[src/rtl/branch_predictor.sv]
// branch_predictor: direct-mapped, tagged branch predictor with 2-bit counters.
// Lookups are purely combinational from the table registers. Updates, the
// global history register and the statistics counters all commit on clk.
// MODE selects the index function: 0 = bimodal, 1 = gshare.
module branch_predictor #(
   parameter int ENTRIES = 16,
   parameter int TAG_W   = 8,
   parameter int PC_W    = 64,
   parameter int MODE    = 0,
   parameter int GHR_W   = 4,
   parameter int STAT_W  = 32
) (
   input  logic              clk,
   input  logic              reset,
   input  logic              flush_all,
   input  logic              lookup_valid,
   input  logic [PC_W-1:0]   lookup_pc,
   output logic              pred_hit,
   output logic              pred_taken,
   output logic [PC_W-1:0]   pred_target,
   output logic [GHR_W-1:0]  pred_ghr,
   input  logic              upd_valid,
   input  logic [PC_W-1:0]   upd_pc,
   input  logic [GHR_W-1:0]  upd_ghr,
   input  logic              upd_taken,
   input  logic [PC_W-1:0]   upd_target,
   input  logic              upd_pred_taken,
   input  logic [PC_W-1:0]   upd_pred_target,
   output logic              mispredict,
   output logic [STAT_W-1:0] stat_lookups,
   output logic [STAT_W-1:0] stat_mispredicts
);

   localparam int IDX_W = (ENTRIES > 1) ? $clog2(ENTRIES) : 1;
   typedef logic [IDX_W-1:0] idx_t;

   logic [ENTRIES-1:0] valid_q;
   logic [TAG_W-1:0]   tag_q    [ENTRIES];
   logic [PC_W-1:0]    target_q [ENTRIES];
   logic [1:0]         ctr_q    [ENTRIES];
   logic [GHR_W-1:0]   ghr_q;
   logic [STAT_W-1:0]  lookups_q;
   logic [STAT_W-1:0]  mispredicts_q;

   idx_t             lk_idx;
   idx_t             up_idx;
   logic [TAG_W-1:0] lk_tag;
   logic [TAG_W-1:0] up_tag;
   logic             up_hit;

   // PC bits outside the index/tag fields (and upd_ghr in bimodal mode) are
   // intentionally ignored.
   logic unused_bits;
   assign unused_bits = ^{lookup_pc, upd_pc, upd_ghr};

   // Index and tag extraction; lookups hash with the live GHR, updates with
   // the GHR snapshot that travelled down the pipeline with the branch.
   assign lk_idx = (MODE == 1) ? (lookup_pc[IDX_W+1:2] ^ idx_t'(ghr_q))
                               : lookup_pc[IDX_W+1:2];
   assign up_idx = (MODE == 1) ? (upd_pc[IDX_W+1:2] ^ idx_t'(upd_ghr))
                               : upd_pc[IDX_W+1:2];
   assign lk_tag = lookup_pc[IDX_W+2+TAG_W-1:IDX_W+2];
   assign up_tag = upd_pc[IDX_W+2+TAG_W-1:IDX_W+2];
   assign up_hit = valid_q[up_idx] && (tag_q[up_idx] == up_tag);

   // Combinational prediction from the registered table contents.
   assign pred_hit    = valid_q[lk_idx] && (tag_q[lk_idx] == lk_tag);
   assign pred_taken  = pred_hit && ctr_q[lk_idx][1];
   assign pred_target = pred_taken ? target_q[lk_idx] : (lookup_pc + PC_W'(4));
   assign pred_ghr    = ghr_q;

   // A correctly predicted not-taken branch is never a mispredict, whatever
   // the recorded target fields happen to hold.
   assign mispredict = upd_valid &&
                       ((upd_pred_taken != upd_taken) ||
                        (upd_taken && (upd_pred_target != upd_target)));

   assign stat_lookups     = lookups_q;
   assign stat_mispredicts = mispredicts_q;

   // Table and GHR: reset/flush clear state, otherwise apply the resolved branch.
   always_ff @(posedge clk or negedge reset) begin
      if (!reset) begin
         valid_q <= '0;
         ghr_q   <= '0;
         for (int i = 0; i < ENTRIES; i++) begin
            ctr_q[i]    <= 2'b01;
            tag_q[i]    <= '0;
            target_q[i] <= '0;
         end
      end else if (flush_all) begin
         valid_q <= '0;
         ghr_q   <= '0;
         for (int i = 0; i < ENTRIES; i++) begin
            ctr_q[i] <= 2'b01;
         end
      end else if (upd_valid) begin
         ghr_q <= (ghr_q << 1) | GHR_W'(upd_taken);
         if (up_hit) begin
            if (upd_taken) begin
               if (ctr_q[up_idx] != 2'b11) begin
                  ctr_q[up_idx] <= ctr_q[up_idx] + 2'd1;
               end
               target_q[up_idx] <= upd_target;
            end else if (ctr_q[up_idx] != 2'b00) begin
               ctr_q[up_idx] <= ctr_q[up_idx] - 2'd1;
            end
         end else if (upd_taken) begin
            valid_q[up_idx]  <= 1'b1;
            tag_q[up_idx]    <= up_tag;
            target_q[up_idx] <= upd_target;
            ctr_q[up_idx]    <= 2'b10;
         end
      end
   end

   // Saturating statistics; flush_all deliberately leaves these alone.
   always_ff @(posedge clk or negedge reset) begin
      if (!reset) begin
         lookups_q     <= '0;
         mispredicts_q <= '0;
      end else begin
         if (lookup_valid && (lookups_q != '1)) begin
            lookups_q <= lookups_q + 1'b1;
         end
         if (mispredict && (mispredicts_q != '1)) begin
            mispredicts_q <= mispredicts_q + 1'b1;
         end
      end
   end

endmodule

[config.mk]
export PLATFORM = asap7
export DESIGN_NAME = branch_predictor
export DESIGN_NICKNAME = d
export VERILOG_FILES = /design/src/rtl/branch_predictor.sv
export SDC_FILE = /design/constraint.sdc
export NUM_CORES = 2
export LEC_CHECK = 0
export ABC_AREA = 1
export BUFFER_PORTS_ARGS = -buffer_cell BUFx2_ASAP7_75t_R
export CAP_MARGIN = 20
export CORE_UTILIZATION = 45
export CORNER = BC
export DETAILED_ROUTE_END_ITERATION = 8
export PLACE_DENSITY = 0.65
export RECOVER_POWER = 50
export SETUP_SLACK_MARGIN = 10.0
export SYNTH_ARGS = -nofsm -noshare
export SYNTH_HDL_FRONTEND = slang
export SYNTH_SLANG_ARGS = --single-unit
[constraint.sdc]
# times in ps, capacitances in fF
create_clock -name clk -period 590 [get_ports clk]
set_input_delay 118 -clock clk [delete_from_list [all_inputs] [get_ports clk]]
set_output_delay 118 -clock clk [all_outputs]
set_load 0.5 [all_outputs]
# Word-level counts from Yosys, hierarchy flattened

Cells that the tools add are included.

Bits in registers: 1268
Output and inout port bits: 135
Logic and storage cells: 145

$add $sub $neg: 5
Order comparisons: 6
Eq/ne operators: 9
Muxes and demuxes: 45
Bitwise operators: 9
Reduce and logical (&&, ||, !) cells: 19

Operators by type and width:

| operator                | count |
|---|---|
| $bwmux W1024            | 1 |
| $bmux W64 S4            | 1 |
| $demux W64 S4           | 1 |
| $mux W64                | 4 |
| $mux W32                | 7 |
| $bwmux W128             | 1 |
| $add A32 B1 Y32 const B | 2 |
| $add A64 B3 Y64 const B | 1 |
| $bmux W8 S4             | 2 |
| $bwmux W32              | 2 |
| $mux W16                | 4 |
| $ne A32 B32 Y1 const B  | 2 |
| $ne A64 B64 Y1          | 1 |
| $mux W8                 | 5 |
| $demux W8 S4            | 1 |
| $or A16 B16 Y16         | 2 |
| $and A16 B16 Y16        | 1 |
| $bmux W2 S4             | 2 |
| $eq A8 B8 Y1            | 2 |
| $not A16 Y16            | 1 |
| $ge A5 B5 Y1 const B    | 2 |
| $lt A4 B5 Y1 const B    | 2 |
| $mux W2                 | 5 |
| $not A4 Y5              | 2 |
| other kinds (20)        | 39 |

# Depth between registers and ports, before layout

Depth in word-level cells: 11
Depth in mapped cells: 19
Mapped depth without buffers: 16

# Worst setup path before layout

Ideal clock, no wire load.

Path kind: input-to-output
From: input port lookup_pc[2]
To: output port pred_target[14]
Arrival: 382.1 ps
Setup slack: 89.9 ps
Stages on the path: 17
Path buffers: 5
Path through: BUFx2 -> INVx1 -> BUFx3 -> BUFx2 -> OA21x2 -> OA21x2 -> OAI21x1 -> AOI21x1 -> AOI21x1 -> XOR2x2 -> NAND3x1 -> NOR2x1 -> NAND2x1 -> BUFx3 -> BUFx3 -> OAI21x1 -> NAND2x1

Word-level cells in the longest chain between the ends: 8
Elaborated cells between the ends (all ways): 17

RTL lines:

| element                                                 | line | text |
|---|---|---|
| start: declaration                                      | 17   | `input logic [PC_W-1:0] lookup_pc,` |
| branches (longest 7 deep; another with $add A64 B3 Y64) | --   |  |
| $mux W64 *                                              | 69   | `assign pred_target = pred_taken ? target_q[lk_idx] : (lookup_pc + PC_W'(4));` |
| end: declaration                                        | 20   | `output logic [PC_W-1:0] pred_target,` |

Every way passes the cells marked *. The select of a mux whose other input is x is not followed.

# Final worst setup path

From: input port lookup_pc[2]
To: output port pred_target[44]

Same word-level chain as after synthesis.

==> impl_metrics.csv <==
group,metric,value,unit
status,status,"finished with violations",
status,violations,"max-capacitance violations, max-slew violations",
logic_synthesis,synth-xor-area-share,2.21,%
drt,drt_iter0_drc,2592,
floorplanning,ios,402,
drt,ant_nets,0,
floorplanning,die_x,51.4,um
clock_tree,cts.clk_slew.worst_paths,14,ps
drt,m2_length,10.8,mm
setup_path,cp.required,472,ps
setup_path,worstSetupEndpoint,"pred_target[44]",
setup_path,reg2reg_to,"stat_mispredicts[13]$_DFFE_PN0P_",
pwr,p_comb_share,25.2,%
drt,drt_wl_total,34.3,mm
finish,drive_gt1_share,15.0,%
clock_tree,cts_buffer_depth,3,
drt,wl_per_cell,3.53,um
pwr,power.density,7530,nW/um^2
logic_synthesis,synth_comb_area_leader,"compound AO/OA/AOI/OAI gates",
floorplanning,core,2420,sq um
pwr,pwr-share-seq,42.0,%
drt,drt_pass1_iterations,5,
timing,fin_crit_sh,98.6,%
setup_path,crit_path_start,"lookup_pc[2]",
global_routing,grt_overflow,0,
timing,rsz0062_at_grt,"false",
pwr,p_leak,581,nW
pwr,power.switching,2.86,mW
setup_path,ff2ff_path_depth,15,
logic_synthesis,avgSynthCellArea,0.137,sq um
logic_synthesis,synthTopCellsByArea,"DFFASRHQNx1 (44%), AO21x1 (11%), NOR2x1 (7.9%)",
timing,max_freq,1720,MHz
pwr,vdd_drop_max,0.00344,V
clock_tree,cts_made_buffers,69,
placement,dp_hpwl,21.0,mm
logic_synthesis,synth.yosys.seq_area_share,43.8,%
drt,dr_wl_m4,5.68,mm
setup_path,timing.critical_path.buf_inv,4,
setup_path,cp.arrival,464,ps
clock_tree,cts_root_buffer,"BUFx16f",
finish,regArea,481,sq um
placement,numPortBuffers,345,
logic_synthesis,synthAdderAreaFrac,0,%
run,cap_violations,4,
drt,vias_per_cell,8.67,
hold_path,worstHoldStart,"stat_lookups[31]$_DFFE_PN0P_",
logic_synthesis,syn_area,1100,sq um
placement,pre_cts_ws,7.13,ps
global_routing,grt_max_degree,131,
logic_synthesis,yosysTopAreaCellShare,43.8,%
floorplanning,start_util,45.3,%
logic_synthesis,synth_cell_types,44,
logic_synthesis,yosys.area.top_type,"DFFASRHQNx1",
setup_path,r2r_slack,199,ps
timing,setup_violations,0,
pwr,p_sw_share,31.7,%
timing,drv_slew,558,
placement,place_congestion,0.612,
drt,drc,0,
timing,setup_ws,8.03,ps
pwr,power,9.03,mW
global_routing,first_global_vias,72200,
pwr,p_int,6.17,mW
setup_path,crit_path_start_kind,"input pin",
drt,wl_m3,16.6,mm
finish,multiInputGateArea,524,sq um
finish,fill_cells,12200,
clock_tree,cts_tree,"done",
global_routing,grt_pass1_wl,47.8,mm
setup_path,crit_path_max_fanout,69,
setup_path,r2r-start,"stat_mispredicts[0]$_DFFE_PN0P_",
global_routing,track_usage,14.9,%
finish,nets,9473,
floorplanning,num_rows,182,
logic_synthesis,ys.flop_type,"DFFASRHQNx1",
setup_path,critical_path_cell_count,10,
hold_path,hold_path.class,"reg -> reg",
timing,holdWs,37.6,ps
timing,hold_viol_final,0,
logic_synthesis,ys_seq_elements,1268,
logic_synthesis,async_reset_ff_share,100,%
finish,num_antenna_cells,0,
setup_path,cp-end-kind,"output pin",
clock_tree,cts-htree-levels,3,
finish,post-route-util,49.5,%
floorplanning,die_y,51.4,um
setup_path,path_delay_family,"compound AO/OA/AOI/OAI gates",
setup_path,critical_path_class,"in -> out",
setup_path,crit_slowest_cell,"OA211x2",
clock_tree,clock_latency,81,ps
timing,max_slew_margin,-50.9,%
logic_synthesis,yosysWarnings,1,
finish,mostFrequentLayoutCells,"AO21x1 (1340), DFFASRHQNx1 (1268), TIEHIx1 (1268), NOR2x1 (987), INVx1 (883)",
timing,finClkSkew,9.79,ps
timing,post-route-min-period,582,ps
floorplanning,die_area,2640,sq um
setup_path,crit_path_cell_trace,"BUFx8, BUFx6f, BUFx6f, OA211x2, OA21x2, OA21x2, AO21x1, NAND3x1, NAND2x1, BUFx2",
setup_path,max_stage_delay,59,ps
finish,final_common_cell,"AO21x1",
timing,tightest_slew,483,ps
finish,area_growth,9.37,%
pwr,power_frac_clock,32.8,%
logic_synthesis,synth_compound_area_share,25.4,%
drt,num_vias,84300,
logic_synthesis,synthSimpleGateAreaFrac,20.0,%
clock_tree,cts_num_sinks,1268,
logic_synthesis,postSynthCellCount,8023,
## metal layers
metal | track usage (%) | up-vias | share of wire (%)
M7 | 0.0104 | - | 0.047
M1 | - | 27800 | -
M4 | 4.99 | 681 | 17
M6 | 0.120 | 10 | 0.099
M5 | 3.53 | 24 | 3.6
M3 | 30.2 | 7943 | 48
M2 | 34.3 | 47800 | 31
## flip-flops by register name, indices dropped and copies added (netlist names)
register,cells
ctr_q,32
stat_lookups,32
pred_ghr,4
target_q,1024
tag_q,128
valid_q,16
stat_mispredicts,32
## timing repair
item / in CTS / in global routing
hold buffers: 0 / 0
endpoints found under the hold margin: 0 / 0
gates resized for setup: 8 / 30
setup buffers: 2 / 14
pin swaps: 2 / 10
cloned: 0 / 12
endpoints found under the setup margin: 47 / 65
## per-stage QoR
stage	cells	TNS [ps]	instance area (sq um)
finish	9714	0	1200
global route	9714	0	1200
CTS	9686	0	1200
detailed placement	9561	0	1160
global placement	9561	-1.44	1160
floorplan	9290	0	1150
## worst min-delay path by stage
stage | to | slack (ps) | cells after the start
global placement | stat_lookups[31]$_DFFE_PN0P_ | 37 | 1
finish | stat_lookups[31]$_DFFE_PN0P_ | 38 | 1
CTS | tag_q[122]$_DFFE_PN0P_ | 22 | 1
global route | stat_lookups[31]$_DFFE_PN0P_ | 39 | 1
floorplan | stat_lookups[31]$_DFFE_PN0P_ | 36 | 1
detailed placement | stat_lookups[31]$_DFFE_PN0P_ | 37 | 1
## final cells by class
class | instances | share of cell area (%)
Clock buffer | 94 | 2.80
Clock inverter | 29 | 0.258
Inverter | 901 | 3.32
Multi-Input combinational cell | 5139 | 43.6
Sequential cell | 1268 | 40.1
Tap cell | 456 | 1.11
Tie cell | 1268 | 4.62
Timing Repair Buffer | 559 | 4.20
## cell families (layout without fill, tap and decap cells)
logic type / Yosys count / after routing
buffers and inverters: 1616 / 1583
flip-flops: 1268 / 1268
AND/OR/NAND/NOR: 2335 / 2336
AO/OA/AOI/OAI: 2652 / 2652
other: 1 / 1268
XOR/XNOR: 151 / 151
## power groups by stage
stage               Clock, mW  Sequential, mW  Combinational [mW]
finish                   2.96            3.79                2.28
global route             3.05            3.82                2.36
CTS                      2.96            3.78                2.24
detailed placement          0            3.84                2.22
global placement            0            3.84                2.21
floorplan                   0            3.80                1.86
## cell usage after synthesis (2+ instances only)
| cell | n |
|---|---|
| OR4x1 | 14 |
| BUFx3 | 36 |
| AOI22x1 | 16 |
| BUFx6f | 10 |
| NOR3x1 | 10 |
| AO32x1 | 18 |
| OA221x2 | 37 |
| NOR3x2 | 2 |
| BUFx4f | 15 |
| AOI21x1 | 185 |
| OAI22x1 | 36 |
| OA21x2 | 250 |
| INVx1 | 896 |
| NAND3x1 | 151 |
| NOR2x1 | 994 |
| AND2x2 | 67 |
| NOR2x2 | 16 |
| OR5x1 | 6 |
| OA211x2 | 122 |
| OA22x2 | 22 |
| OR2x2 | 9 |
| NAND2x2 | 6 |
| OR3x1 | 8 |
| AND4x1 | 35 |
| AO221x1 | 145 |
| AND5x1 | 14 |
| XNOR2x2 | 33 |
| OAI21x1 | 433 |
| AO22x1 | 31 |
| AND3x1 | 557 |
| BUFx2 | 651 |
| NAND2x1 | 445 |
| AO21x1 | 1340 |
| XOR2x2 | 118 |
| INVx2 | 4 |
| AOI221x1 | 16 |
| DFFASRHQNx1 | 1268 |
(Power assumes the default switching activity.)
